### config.mk
export PLATFORM = asap7
export DESIGN_NAME = fb_flush_arbiter_flat
export DESIGN_NICKNAME = d
export VERILOG_FILES = /design/src/rtl/gpu_pkg.sv /design/src/rtl/fb_flush_arbiter_if.sv /design/src/rtl/fb_flush_arbiter.sv /design/src/flat_wrapper.sv
export SDC_FILE = /design/constraint.sdc
export NUM_CORES = 1
export LEC_CHECK = 0
export ABC_CLOCK_PERIOD_IN_PS = 344
export BUFFER_PORTS_ARGS = -buffer_cell BUFx2_ASAP7_75t_R
export CORE_UTILIZATION = 45
export CORNER = TC
export CTS_CLUSTER_DIAMETER = 8
export DETAILED_ROUTE_END_ITERATION = 8
export PLACE_DENSITY = 0.92
export SLEW_MARGIN = 5
export SYNTH_ARGS = -nofsm -noshare
export SYNTH_HDL_FRONTEND = slang
export SYNTH_SLANG_ARGS = --single-unit
export TNS_END_PERCENT = 30
### constraint.sdc
# times in ps, capacitances in fF
create_clock -name clk -period 344 [get_ports clk]
set_input_delay 68.8 -clock clk [delete_from_list [all_inputs] [get_ports clk]]
set_output_delay 68.8 -clock clk [all_outputs]
set_load 10 [all_outputs]
### src/rtl/gpu_pkg.sv
// rtl/gpu_pkg.sv - shared GPU types and widths for the frame-buffer flush path
//
// Purpose: state encoding of the flush arbiter, pixel/address widths and the
// pixel-number to SDRAM byte-address mapping.
// Ports: none (package).
package gpu_pkg;

  localparam int PIX_W     = 17;
  localparam int SD_ADDR_W = 26;
  localparam int PIXEL_W   = 24;

  typedef enum logic [2:0] {
    BLEND,
    FL_ADDR,
    FL_DATA,
    FL_WRITE,
    DONE
  } fb_flush_state_t;

  // One pixel occupies one 32-bit SDRAM word; the add wraps at 2^26.
  function automatic logic [SD_ADDR_W-1:0] pix_to_sd_addr(
    input logic [SD_ADDR_W-1:0] base,
    input logic [PIX_W-1:0]     pix
  );
    logic [SD_ADDR_W-1:0] ofs;
    ofs = {{(SD_ADDR_W-PIX_W-2){1'b0}}, pix, 2'b00};
    return base + ofs;
  endfunction

endpackage

### src/rtl/fb_flush_arbiter_if.sv
// rtl/fb_flush_arbiter_if.sv - Avalon-MM write bus between flush arbiter and SDRAM
//
// Purpose: groups the SDRAM master write signals.
// Ports (master view): sd_write, sd_address[25:0], sd_wdata[31:0] out;
//                      sd_waitrequest in.
interface fb_flush_arbiter_if;
  import gpu_pkg::*;

  logic                 sd_write;
  logic [SD_ADDR_W-1:0] sd_address;
  logic [31:0]          sd_wdata;
  logic                 sd_waitrequest;

  modport master (
    output sd_write,
    output sd_address,
    output sd_wdata,
    input  sd_waitrequest
  );

  modport slave (
    input  sd_write,
    input  sd_address,
    input  sd_wdata,
    output sd_waitrequest
  );

endinterface

### src/rtl/fb_flush_arbiter.sv
// rtl/fb_flush_arbiter.sv - frame-buffer arbiter: blender access, then flush to SDRAM
//
// Purpose: while blending, the blender owns the external M9 frame-buffer RAM.
// On frame_ready the arbiter takes the RAM and copies every pixel to SDRAM,
// one pixel per three cycles (address, data, write), then hands the RAM back.
// Ports:
//   clk, n_rst                          clock, asynchronous active-low reset
//   bl_write/bl_read/bl_addr/bl_wdata   blender requests
//   bl_rdata, bl_grant                  blender read data, access granted
//   frame_ready                         pulse: start flush
//   m9_we/m9_waddr/m9_wdata/m9_raddr    RAM control
//   m9_rdata                            RAM read data (one-cycle latency)
//   sd                                  SDRAM Avalon-MM write master
//   flush_done, busy                    flush complete pulse, not blending
module fb_flush_arbiter
  import gpu_pkg::*;
#(
  parameter int unsigned          FRAME_PIXELS = 76800,
  parameter logic [SD_ADDR_W-1:0] SD_BASE      = 26'h0000000
) (
  input  logic               clk,
  input  logic               n_rst,
  input  logic               bl_write,
  input  logic               bl_read,
  input  logic [PIX_W-1:0]   bl_addr,
  input  logic [PIXEL_W-1:0] bl_wdata,
  output logic [PIXEL_W-1:0] bl_rdata,
  output logic               bl_grant,
  input  logic               frame_ready,
  output logic               m9_we,
  output logic [PIX_W-1:0]   m9_waddr,
  output logic [PIXEL_W-1:0] m9_wdata,
  output logic [PIX_W-1:0]   m9_raddr,
  input  logic [PIXEL_W-1:0] m9_rdata,
  fb_flush_arbiter_if.master sd,
  output logic               flush_done,
  output logic               busy
);

  localparam logic [PIX_W-1:0] LAST_PIX = PIX_W'(FRAME_PIXELS - 1);

  fb_flush_state_t    state_q, state_d;
  logic [PIX_W-1:0]   pix_cnt_q, pix_cnt_d;
  logic [PIXEL_W-1:0] hold_q, hold_d;

  always_comb begin
    state_d   = state_q;
    pix_cnt_d = pix_cnt_q;
    hold_d    = hold_q;
    case (state_q)
      BLEND: begin
        if (frame_ready) begin
          state_d   = FL_ADDR;
          pix_cnt_d = '0;
        end
      end
      FL_ADDR: state_d = FL_DATA;
      FL_DATA: begin
        // RAM data for the address presented in FL_ADDR is valid now.
        hold_d  = m9_rdata;
        state_d = FL_WRITE;
      end
      FL_WRITE: begin
        if (!sd.sd_waitrequest) begin
          if (pix_cnt_q == LAST_PIX) begin
            state_d = DONE;
          end else begin
            pix_cnt_d = pix_cnt_q + 1'b1;
            state_d   = FL_ADDR;
          end
        end
      end
      DONE: begin
        pix_cnt_d = '0;
        state_d   = BLEND;
      end
      default: state_d = BLEND;
    endcase
  end

  always_ff @(posedge clk or negedge n_rst) begin
    if (!n_rst) begin
      state_q   <= BLEND;
      pix_cnt_q <= '0;
      hold_q    <= '0;
    end else begin
      state_q   <= state_d;
      pix_cnt_q <= pix_cnt_d;
      hold_q    <= hold_d;
    end
  end

  // Outputs decode the state flops only, so reset clears them immediately
  // and the SDRAM write stays stable for as long as waitrequest holds it.
  assign bl_grant   = (state_q == BLEND);
  assign busy       = (state_q != BLEND);
  assign flush_done = (state_q == DONE);

  assign m9_we    = bl_grant & bl_write;
  assign m9_waddr = bl_addr;
  assign m9_wdata = bl_wdata;
  assign m9_raddr = bl_grant ? bl_addr : pix_cnt_q;
  assign bl_rdata = m9_rdata;

  assign sd.sd_write   = (state_q == FL_WRITE);
  assign sd.sd_address = pix_to_sd_addr(SD_BASE, pix_cnt_q);
  assign sd.sd_wdata   = {8'h00, hold_q};

endmodule

### src/flat_wrapper.sv
// flat-port wrapper written by rule: the top's interface ports become plain ports
module fb_flush_arbiter_flat import gpu_pkg::*;
#(
  parameter int unsigned          FRAME_PIXELS = 76800,
  parameter logic [SD_ADDR_W-1:0] SD_BASE      = 26'h0000000
)
  (clk, n_rst, bl_write, bl_read, bl_addr, bl_wdata, bl_rdata, bl_grant, frame_ready, m9_we, m9_waddr, m9_wdata, m9_raddr, m9_rdata, flush_done, busy, sd_sd_write, sd_sd_address, sd_sd_wdata, sd_sd_waitrequest);
  fb_flush_arbiter_if sd_i ();
  input  logic clk;
  input  logic n_rst;
  input  logic bl_write;
  input  logic bl_read;
  input  logic [PIX_W-1:0] bl_addr;
  input  logic [PIXEL_W-1:0] bl_wdata;
  output logic [PIXEL_W-1:0] bl_rdata;
  output logic bl_grant;
  input  logic frame_ready;
  output logic m9_we;
  output logic [PIX_W-1:0] m9_waddr;
  output logic [PIXEL_W-1:0] m9_wdata;
  output logic [PIX_W-1:0] m9_raddr;
  input  logic [PIXEL_W-1:0] m9_rdata;
  output logic flush_done;
  output logic busy;
  output wire logic [$bits(sd_i.sd_write)-1:0] sd_sd_write;
  output wire logic [$bits(sd_i.sd_address)-1:0] sd_sd_address;
  output wire logic [$bits(sd_i.sd_wdata)-1:0] sd_sd_wdata;
  input wire logic [$bits(sd_i.sd_waitrequest)-1:0] sd_sd_waitrequest;
  assign sd_sd_write = sd_i.sd_write;
  assign sd_sd_address = sd_i.sd_address;
  assign sd_sd_wdata = sd_i.sd_wdata;
  assign sd_i.sd_waitrequest = sd_sd_waitrequest;
  fb_flush_arbiter #(.FRAME_PIXELS(FRAME_PIXELS), .SD_BASE(SD_BASE)) u_core (.clk(clk), .n_rst(n_rst), .bl_write(bl_write), .bl_read(bl_read), .bl_addr(bl_addr), .bl_wdata(bl_wdata), .bl_rdata(bl_rdata), .bl_grant(bl_grant), .frame_ready(frame_ready), .m9_we(m9_we), .m9_waddr(m9_waddr), .m9_wdata(m9_wdata), .m9_raddr(m9_raddr), .m9_rdata(m9_rdata), .sd(sd_i), .flush_done(flush_done), .busy(busy));
endmodule
---- Word level (Yosys, flattened, before mapping) ----
Cells that the tools add are included.
storage, ports and cells
  flip-flop bits (word level) ............. 44
  input bits .............................. 71
  output and inout bits ................... 145
  word-level logic and storage cells ...... 27
operators by class
  $add $sub $neg .......................... 1
  equal/unequal tests ..................... 8
  multiplexer cells ....................... 9
  bitwise gates (word level) .............. 1
  reductions and logical operators ........ 5
operators with widths
  operator               number
  $mux 17                4
  $pmux 17 s3            1
  $add 17x1->17 const B  1
  $eq 17x17->1 const B   1
  $pmux 3 s4             1
  $mux 3                 3
  $eq 3x2->1 const B     2
  $ne 2x2->1 const B     3
  $reduce_bool 3->1      2
  $reduce_and 4->1       1
  $eq 3x1->1 const B     1
  $eq 3x3->1 const B     1
  $logic_not 3->1        1
  $reduce_and 2->1       1
  $and 1x1->1            1

---- Depth between registers and ports, before layout ----
Gate-level depths: netlist of the first run.
  word-level depth ........................ 4
  mapped depth ............................ 7
  mapped depth without buffers ............ 5

---- Worst setup path after synthesis of the first run ----
OpenSTA, ideal clock, no wires.
  path kind ............................... reg2out
  from .................................... reg u_core.state_q[0]
  to ...................................... out m9_raddr[10]
  arrival time ............................ 271.9 ps
  required time ........................... 275.2 ps
  slack ................................... 3.3 ps
  cell stages (with the launch flop) ...... 7
  buffers on the path ..................... 3
  cell sequence ........................... DFFASRHQNx1 BUFx2 AND3x1 BUFx2 BUFx2 AND2x2 AO21x1
between the ends
  cells in the longest elaborated chain, start to end .. 2
ends and longest elaborated chain
  what                      line                     RTL
  start: declaration        fb_flush_arbiter.sv:42   fb_flush_state_t state_q, state_d;
  start signal: assignment  fb_flush_arbiter.sv:87   state_q <= state_d;
  $logic_not 3->1           fb_flush_arbiter.sv:95   assign bl_grant = (state_q == BLEND);
  net bl_grant              flat_wrapper.sv:16       output logic bl_grant;
  $mux 17                   fb_flush_arbiter.sv:102  assign m9_raddr = bl_grant ? bl_addr : pix_cnt_q;
  end: declaration          flat_wrapper.sv:21       output logic [PIX_W-1:0] m9_raddr;
The timed path passes the listed nets, and every way through them passes these cells.

---- Final worst setup path of the first run ----
  from .................................... reg u_core.state_q[0]
  to ...................................... out m9_raddr[12]
between the ends
  cells in the longest elaborated chain, start to end .. 2
ends and longest elaborated chain
  what             line
  $logic_not 3->1  fb_flush_arbiter.sv:95
  $mux 17          fb_flush_arbiter.sv:102
Every way passes these cells.

==> results_dict.tcl, run 1 <==
set metrics [dict create \
    status "finished clean" \
    path_cells "AND3x1, BUFx6f, AND2x2, AO21x1, BUFx3" \
    yosys.area.top_type "DFFASRHQNx1" \
    cp.buffers_inverters 2 \
    p_total_w 0.00106 \
    required_ps 275 \
    multiInputGateArea_um2 17.0 \
    synth_area_leaders "DFFASRHQNx1, BUFx2, AO21x1" \
    powerDensity_nw_per_um2 19800 \
    synth_top_cell_area_share_pct 38.6 \
    dpl.cell_count 565 \
    cts_root_buf "BUFx2" \
    clockBufferDepth 2 \
    grt_setup_unrepaired "no" \
    clk_pin_slew_worst_paths_ps 42 \
    row_count 36 \
    drc 0 \
    yosysSeqAreaShare_pct 38.6 \
    grt_pass1_vias 3397 \
    finalSetupTns_ps 0 \
    port-buffer-count 149 \
    crit_path_start_kind "flop" \
    die_h_um 11.8 \
    utilization_pct 56.6 \
    end_kind "output port" \
    grt_pass1_wl_um 1550 \
    critPathTopFamily "flip-flops" \
    dieArea_um2 139 \
    n_fill_cell 508 \
    place_area_um2 52.6 \
    critical_path_class "reg2out" \
    finClkSkew_ps 6.18 \
    gp_congestion 0.549 \
    final-seq-area_um2 16.7 \
    wl_m2_um 316 \
    clock_latency_ps 56 \
    viasPerCell 6.22 \
    cts-buffers-inserted 5 \
    netlist_instances 372 \
    clock-sinks 44 \
    htreeDepth 2 \
    detailed_place_hpwl_um 815 \
    grt-ovfl-total 0 \
    final_hold_viol_count 0 \
    fin_crit_ps 334 \
    diodes 0 \
    power_leakage_nw 41.6 \
    drtPass1Iterations 2 \
    syn_area_per_cell_um2 0.116 \
    finalSetupViolations 0 \
    io_pins 216 \
    wl_m3_um 451 \
    start_util_pct 45.5 \
    core_area_um2 95.0 \
    area_growth_pct 24.3 \
    cts_tree "done" \
    die_width_um 11.8 \
    cap_viol_max_count 0 \
    ys_warn_count 1 \
    grt_max_degree 49 \
    synthDistinctLibCells 30 \
    wl_m4_um 180 \
    fin_nets 573 \
    avgRoutedWirePerCell_um 1.75 \
    worst_pin_slew_ps 190 \
    cpPeakStageDelay_ps 69 \
    slowest_stage "DFFASRHQNx1" \
    wl_um 1010 \
    syn_area_um2 43.3 \
    hp-class "in2reg" \
    hold_buffers 0 \
    fin_crit_sh_pct 97.0 \
    fmax_mhz 3000 \
    stdcell_count 575 \
    ys_seq_elements 44 \
    maxSlewViolCount 0 \
    critPathArrivalTime_ps 265 \
    vias 3575 \
    antenna_left 0 \
    grt_usage_pct 8.49 \
    drive_gt1_share_pct 41.4 \
    first_iter_violations 87 \
    relSlewSlack_pct 40.6 \
    fin_area_um2 53.8 \
    ir_drop_v 0.00623 \
    crit_path_max_fanout 19 \
]
==> per-stage QoR <==
step           hold slack [ps]  setup WS, ps
3_5_place_dp              67.3          34.8
5_1_grt                   23.7          1.88
2_1_floorplan             47.6          3.30
3_3_place_gp              67.0          35.1
6_report                  28.8          10.2
4_1_cts                   26.6        0.0351
==> final timing paths <==
check	from	cells after the start	to	slack [ps]
worst max-delay path	u_core.state_q[0]$_DFFE_PN0P_	5	m9_raddr[12]	10
worst min-delay path	m9_rdata[22]	2	u_core.hold_q[22]$_DFFE_PN0P_	29
worst max register to register	u_core.pix_cnt_q[4]$_DFFE_PN0P_	5	u_core.pix_cnt_q[15]$_DFFE_PN0P_	37
worst min register to register	u_core.pix_cnt_q[6]$_DFFE_PN0P_	1	u_core.pix_cnt_q[6]$_DFFE_PN0P_	67
max in group asynchronous	n_rst	1	u_core.hold_q[12]$_DFFE_PN0P_	261
min in group asynchronous	n_rst	1	u_core.hold_q[20]$_DFFE_PN0P_	44
==> kinds of logic after synthesis <==
| kind of cell | synth area share (%) |
|---|---|
| DFF | 38.6 |
| AOI/OAI and AO/OA | 18.0 |
| other | 0.202 |
| and+or+nand+nor | 21.4 |
| buffers and inverters | 21.8 |
==> cell usage after synthesis <==
master and number:
BUFx2 96, OA211x2 1, AO221x1 3, AO21x1 55, OA31x2 1, AO32x1 1
OR5x1 3, AOI22x1 3, AND3x1 11, TIELOx1 1, BUFx4f 1, DFFASRHQNx1 44
AOI21x1 2, AO22x1 1, NOR3x1 2, OR2x2 3, OAI21x1 5, INVx1 48
BUFx3 1, OR4x1 7, TIEHIx1 1, BUFx6f 1, AND4x1 5, NAND3x1 1
NOR2x1 27, OR3x1 13, NAND2x1 4, OA21x2 7, OR3x2 1, AND2x2 23
==> where the power goes <==
group	switching, W	internal [W]
logic	0.000514	0.000224
clock network	0.0000483	0.0000288
registers	0.0000407	0.000207
total	0.000603	0.000460
==> layer usage <==
layer	global-route usage, %	part of all wire, %	up-vias
M7	0	0	-
M6	0.230	0.099	0
M5	2.38	5.6	10
M4	4.97	18	90
M3	16.8	45	320
M2	17.5	31	1836
M1	-	-	1319
==> sequential cells by signal, indices dropped and copies added (netlist names) <==
| signal | cells |
|---|---|
| u_core.hold_q | 24 |
| u_core.state_q | 3 |
| u_core.pix_cnt_q | 17 |
==> layout by cell type (no fill, tap or decap) <==
cell	instances
TIELOx1	17
AND2x2	23
INVx1	47
NAND2x1	4
INVx4	1
AND4x1	5
TIEHIx1	44
AO21x1	55
AOI21x1	2
AO22x1	1
BUFx3	29
OR3x2	1
OR3x1	13
OA31x2	1
OR2x2	3
OR5x1	3
AO32x1	1
BUFx6f	2
AO221x1	3
NOR3x1	2
OA211x2	1
NAND3x1	1
OAI21x1	5
BUFx8	1
DFFASRHQNx1	44
AOI22x1	3
OR4x1	7
NOR2x1	27
BUFx2	138
INVx2	1
OA21x2	7
AND3x1	11
==> cell type report <==
cell class / count / area share, %
sequential: 44 / 31.0
tie: 61 / 4.96
timing repair buffer: 163 / 23.2
multi-input combinational: 179 / 31.7
inverter: 48 / 3.93
clock inverter: 1 / 0.163
tap: 72 / 3.91
clock buffer: 7 / 1.14
==> timing repair <==
item,4_1_cts,5_1_grt
resized for setup,18,3
setup endpoints to repair,19,17
setup buffers,2,0
endpoints found under the hold margin,0,0
No activity file was read; power rests on OpenSTA's default activity.
==> inputs of run 2 (changes only) <==
Settings changed: CELL_PAD_IN_SITES_DETAIL_PLACEMENT from default to 1, CELL_PAD_IN_SITES_GLOBAL_PLACEMENT from default to 1, CORE_UTILIZATION 45 to 32.
==> run 2 against run 1 <==
Compared with the run above:
- clock skew shrank 1.9 ps
- critical path depth is the same
- clock power grew 12%
- sequential power is essentially flat
- global-route usage shrank 1.0 points
- critical path type unchanged
==> results_dict.tcl, run 2 (synthesized netlist as in run 1, its figures left out) <==
set metrics [dict create \
    start_util_pct 33.0 \
    antenna_left 0 \
    finalSetupViolations 0 \
    grt_setup_unrepaired "no" \
    fmax_mhz 3030 \
    wl_m4_um 138 \
    clock_latency_ps 59 \
    first_iter_violations 63 \
    wl_m2_um 420 \
    cts_tree "done" \
    drtPass1Iterations 4 \
    path_cells "AND3x1, BUFx6f, AND2x2, AO21x1, BUFx3" \
    die_width_um 13.6 \
    grt_pass1_wl_um 1780 \
    htreeDepth 2 \
    r2r_cells 7 \
    crit_path_max_fanout 19 \
    slowest_stage "DFFASRHQNx1" \
    clockBufferDepth 2 \
    cts_root_buf "BUFx4" \
    utilization_pct 41.3 \
    grt_usage_pct 7.47 \
    end_kind "output port" \
    mostFrequentLayoutCells "BUFx2, AO21x1, INVx1" \
    status "finished clean" \
    relSlewSlack_pct 36.1 \
    io_pins 216 \
    worst_pin_slew_ps 204 \
    reg_top3 "u_core.hold_q (24), u_core.pix_cnt_q (17), u_core.state_q (3)" \
    multiInputGateArea_um2 17.0 \
    wl_um 1170 \
    fin_hold_ws_ps 28.8 \
    r2r-end "u_core.pix_cnt_q[10]$_DFFE_PN0P_" \
    largest_reg_flops 24 \
    drc 0 \
    grt_max_degree 49 \
    finalSetupTns_ps 0 \
    area_growth_pct 25.1 \
    critical_path_class "reg2out" \
    final_hold_viol_count 0 \
    worstHoldStart "m9_rdata[4]" \
    clk_pin_slew_worst_paths_ps 27 \
    detailed_place_hpwl_um 941 \
    powerDensity_nw_per_um2 19900 \
    vias 3530 \
    hp-class "in2reg" \
    avgRoutedWirePerCell_um 1.99 \
    cp.buffers_inverters 2 \
    final_common_cell "BUFx2" \
    port-buffer-count 149 \
    viasPerCell 6.02 \
    ir_drop_v 0.00413 \
    stdcell_count 586 \
    reg2reg_from "u_core.pix_cnt_q[1]$_DFFE_PN0P_" \
    crit_path_start_kind "flop" \
    core_area_um2 131 \
    whs_path_depth 2 \
    grt-ovfl-total 0 \
    diodes 0 \
    hold_buffers 0 \
    finClkSkew_ps 4.30 \
    fin_crit_sh_pct 95.9 \
    gp_congestion 0.553 \
    dieArea_um2 186 \
    cts-buffers-inserted 5 \
    critPathArrivalTime_ps 261 \
    hold-path-endpoint "u_core.hold_q[4]$_DFFE_PN0P_" \
    clock-sinks 44 \
    maxSlewViolCount 0 \
    drive_gt1_share_pct 41.2 \
    reg2reg_slack_ps 39 \
    required_ps 275 \
    fin_nets 572 \
    n_fill_cell 908 \
    power_leakage_nw 41.6 \
    grt_pass1_vias 3563 \
    wl_m3_um 540 \
    die_h_um 13.6 \
    cpPeakStageDelay_ps 64 \
    final-seq-area_um2 16.7 \
    cap_viol_max_count 0 \
    row_count 42 \
    critPathTopFamily "flip-flops" \
    dpl.cell_count 577 \
    largest_register "u_core.hold_q" \
    fin_crit_ps 330 \
]
==> run 2: cell types whose count changed in the layout (fill, tap and decap cells not counted), sizes merged <==
cell / change
BUF: -3
INV: +2
==> run 2: worst max path at each step <==
stage,start,endpoint,slack (ps),cells past startpoint
2_1_floorplan,u_core.state_q[0]$_DFFE_PN0P_,m9_raddr[10],3,6
3_3_place_gp,u_core.state_q[1]$_DFFE_PN0P_,m9_raddr[16],31,4
5_1_grt,u_core.state_q[2]$_DFFE_PN0P_,m9_raddr[7],2,5
6_report,u_core.state_q[1]$_DFFE_PN0P_,m9_raddr[9],14,5
4_1_cts,u_core.state_q[1]$_DFFE_PN0P_,m9_raddr[3],0.07,5
3_5_place_dp,u_core.state_q[1]$_DFFE_PN0P_,m9_raddr[0],27,4
==> run 2: where the power goes <==
part,internal [W],total (W),switching [W]
logic,0.000223,0.000740,0.000516
registers,0.000208,0.000251,0.0000427
clock network,0.0000312,0.0000863,0.0000550
total,0.000463,0.00108,0.000614
==> run 2: worst register-to-register path, delay by kind of cell, from the launching register on <==
kind | cells | stage delay, ps
flops | 1 | 80
compound gates | 3 | 78
simple gates | 2 | 71
buf+inv | 2 | 62
==> run 2: final cells by class <==
type                    instances  share of cell area, %
multi-input cells             179                   31.5
repair buffers                162                   22.9
well taps                      84                   4.53
flip-flops and latches         44                   30.8
inverters                      48                   3.91
tie cells                      61                   4.93
clock buffers                   5                  0.943
clock inverters                 3                  0.512
==> run 2: what timing repair did <==
item | in CTS | in global routing
setup endpoints to repair | 19 | 17
setup buffers | 1 | 0
cloned | 0 | 0
pin swaps | 0 | 0
gates resized for setup | 17 | 4
==> run 2: layer usage <==
metal,track usage [%],vias up,part of all wire [%]
M1,-,1317,-
M2,15.9,1846,36
M3,15.0,242,46
M4,3.00,113,12
M5,2.45,12,5.7
M6,0.210,0,0.17
M7,0,-,0
==> run 2: through the flow <==
step | instance area [um2] | total power, W | worst slack (ps)
detailed placement | 52.9 | 0.000986 | 26.5
finish | 54.1 | 0.00108 | 14.1
global route | 54.1 | 0.00111 | 1.95
global placement | 52.9 | 0.000973 | 31.3
floorplan | 45.8 | 0.000868 | 3.30
CTS | 54.0 | 0.00108 | 0.0714
==> inputs of run 3 (changes only) <==
Settings changed: CTS_BUF_LIST from default to BUFx8_ASAP7_75t_R.
==> run 3 against run 2 <==
Compared with the run above:
- non-clock buffer count stayed put
- highest routed layer unchanged
- sequential power hardly changed
- first-iteration DRC count is 7.9% higher
- sequential cell count stayed put
- sequential share of layout area is 0.058 points lower
- power is 1.5% higher
- combinational power is 1% lower
- count of clock-buffer cells in the layout stayed put
- via count is 0.91% higher
- worst hold slack better by 12 ps
==> results_dict.tcl, run 3 (synthesized netlist as in run 1, its figures left out) <==
set metrics [dict create \
    clock_latency_ps 50 \
    highest_layer "M6" \
    power_leakage_nw 41.2 \
    fin_ws_ps 12.4 \
    cts_root_buf "BUFx8" \
    grt_setup_unrepaired "no" \
    drc 0 \
    critPathLaunch "u_core.state_q[1]$_DFFE_PN0P_" \
    row_count 42 \
    area_growth_pct 25.3 \
    hold_buffers 0 \
    reg2reg_from "u_core.pix_cnt_q[1]$_DFFE_PN0P_" \
    worst_pin_slew_ps 204 \
    largest_register "u_core.hold_q" \
    grt-ovfl-total 0 \
    grt_pass1_wl_um 1780 \
    reg2reg_slack_ps 41 \
    utilization_pct 41.4 \
    core_area_um2 131 \
    first_iter_violations 68 \
    cp.buffers_inverters 2 \
    end_kind "output port" \
    dp_slack_ps 26.5 \
    path_depth 5 \
    reg_top3 "u_core.hold_q (24), u_core.pix_cnt_q (17), u_core.state_q (3)" \
    vias 3562 \
    wl_m2_um 408 \
    drive_gt1_share_pct 41.2 \
    wl_um 1170 \
    status "finished clean" \
    htreeDepth 2 \
    hp-class "in2reg" \
    finalSetupViolations 0 \
    io_pins 216 \
    crit_path_start_kind "flop" \
    wl_m4_um 147 \
    drtPass1Iterations 5 \
    port-buffer-count 149 \
    cpPeakStageDelay_ps 61 \
    relSlewSlack_pct 36.2 \
    crit_path_max_fanout 19 \
    grt_max_degree 49 \
    clock-sinks 44 \
    powerDensity_nw_per_um2 20200 \
    clockBufferDepth 2 \
    largest_reg_flops 24 \
    grt_usage_pct 7.49 \
    cap_viol_max_count 0 \
    endpoint "m9_raddr[9]" \
    cts-buffers-inserted 5 \
    start_util_pct 33.0 \
    slowest_stage "DFFASRHQNx1" \
    die_h_um 13.6 \
    clk_pin_slew_worst_paths_ps 18 \
    required_ps 275 \
    final_hold_viol_count 0 \
    finClkSkew_ps 2.93 \
    cts_tree "done" \
    whs_path_depth 2 \
    critPathTopFamily "buffers and inverters" \
    fmax_mhz 3020 \
    ir_drop_v 0.00426 \
    maxSlewViolCount 0 \
    fin_hold_ws_ps 40.5 \
    avgRoutedWirePerCell_um 2.00 \
    r2r_cells 7 \
    antenna_left 0 \
    critPathArrivalTime_ps 263 \
    detailed_place_hpwl_um 941 \
    finalSetupTns_ps 0 \
    die_width_um 13.6 \
    n_fill_cell 903 \
    path_cells "AND3x1, BUFx4f, AND2x2, AO21x1, BUFx2" \
    wl_m3_um 546 \
    r2r-end "u_core.pix_cnt_q[10]$_DFFE_PN0P_" \
    grt_pass1_vias 3561 \
    fin_nets 572 \
    fin_crit_ps 332 \
    final_common_cell "BUFx2" \
    diodes 0 \
    p_total_w 0.00109 \
    mostFrequentLayoutCells "BUFx2, AO21x1, INVx1" \
    dieArea_um2 186 \
    fin_crit_sh_pct 96.4 \
    critical_path_class "reg2out" \
    gp_congestion 0.553 \
    viasPerCell 6.08 \
]
run 3: changes by cell type in the layout (fill, tap and decap cells not counted):
cell and delta:
BUFx2 +16, BUFx8 +5, BUFx3 -16, BUFx4f +1, BUFx6f -1, BUFx4 -5
run 3: layout make-up:
type	count	area, um2	share of cell area [%]
tap	84	2.45	4.52
multi-input combinational	179	17.0	31.4
sequential	44	16.7	30.8
clock buffer	5	0.875	1.61
tie	61	2.67	4.92
inverter	48	2.11	3.90
timing repair buffer	162	12.1	22.3
clock inverter	3	0.277	0.511
run 3: repair_timing:
item / CTS / global route
gates resized for setup: 1 / 2
setup endpoints to repair: 18 / 17
cloned: 0 / 0
setup buffers: 1 / 0
run 3: how the worst min path moves through the flow:
stage                                            to                       startpoint
floorplan              u_core.hold_q[0]$_DFFE_PN0P_                            n_rst
global placement    u_core.pix_cnt_q[6]$_DFFE_PN0P_  u_core.pix_cnt_q[6]$_DFFE_PN0P_
detailed placement  u_core.pix_cnt_q[6]$_DFFE_PN0P_  u_core.pix_cnt_q[6]$_DFFE_PN0P_
CTS                    u_core.hold_q[4]$_DFFE_PN0P_                      m9_rdata[4]
global route           u_core.hold_q[4]$_DFFE_PN0P_                      m9_rdata[4]
finish                 u_core.hold_q[4]$_DFFE_PN0P_                      m9_rdata[4]
run 3: metrics by stage:
step                instance area, um2  instances
detailed placement                52.9        577
global placement                  52.9        577
floorplan                         45.8        431
CTS                               54.2        586
global route                      54.2        586
finish                            54.2        586
run 3: power by group:
part / switching [W] / internal [W] / total, W
clock: 0.0000567 / 0.0000544 / 0.000111
sequential: 0.0000427 / 0.000209 / 0.000252
combinational: 0.000515 / 0.000215 / 0.000731
total: 0.000614 / 0.000479 / 0.00109
run 3: routing by layer:
layer	track usage [%]	vias up
M1	-	1317
M2	15.6	1861
M3	15.2	260
M4	3.00	112
M5	2.67	12
M6	0.210	0
M7	0	-
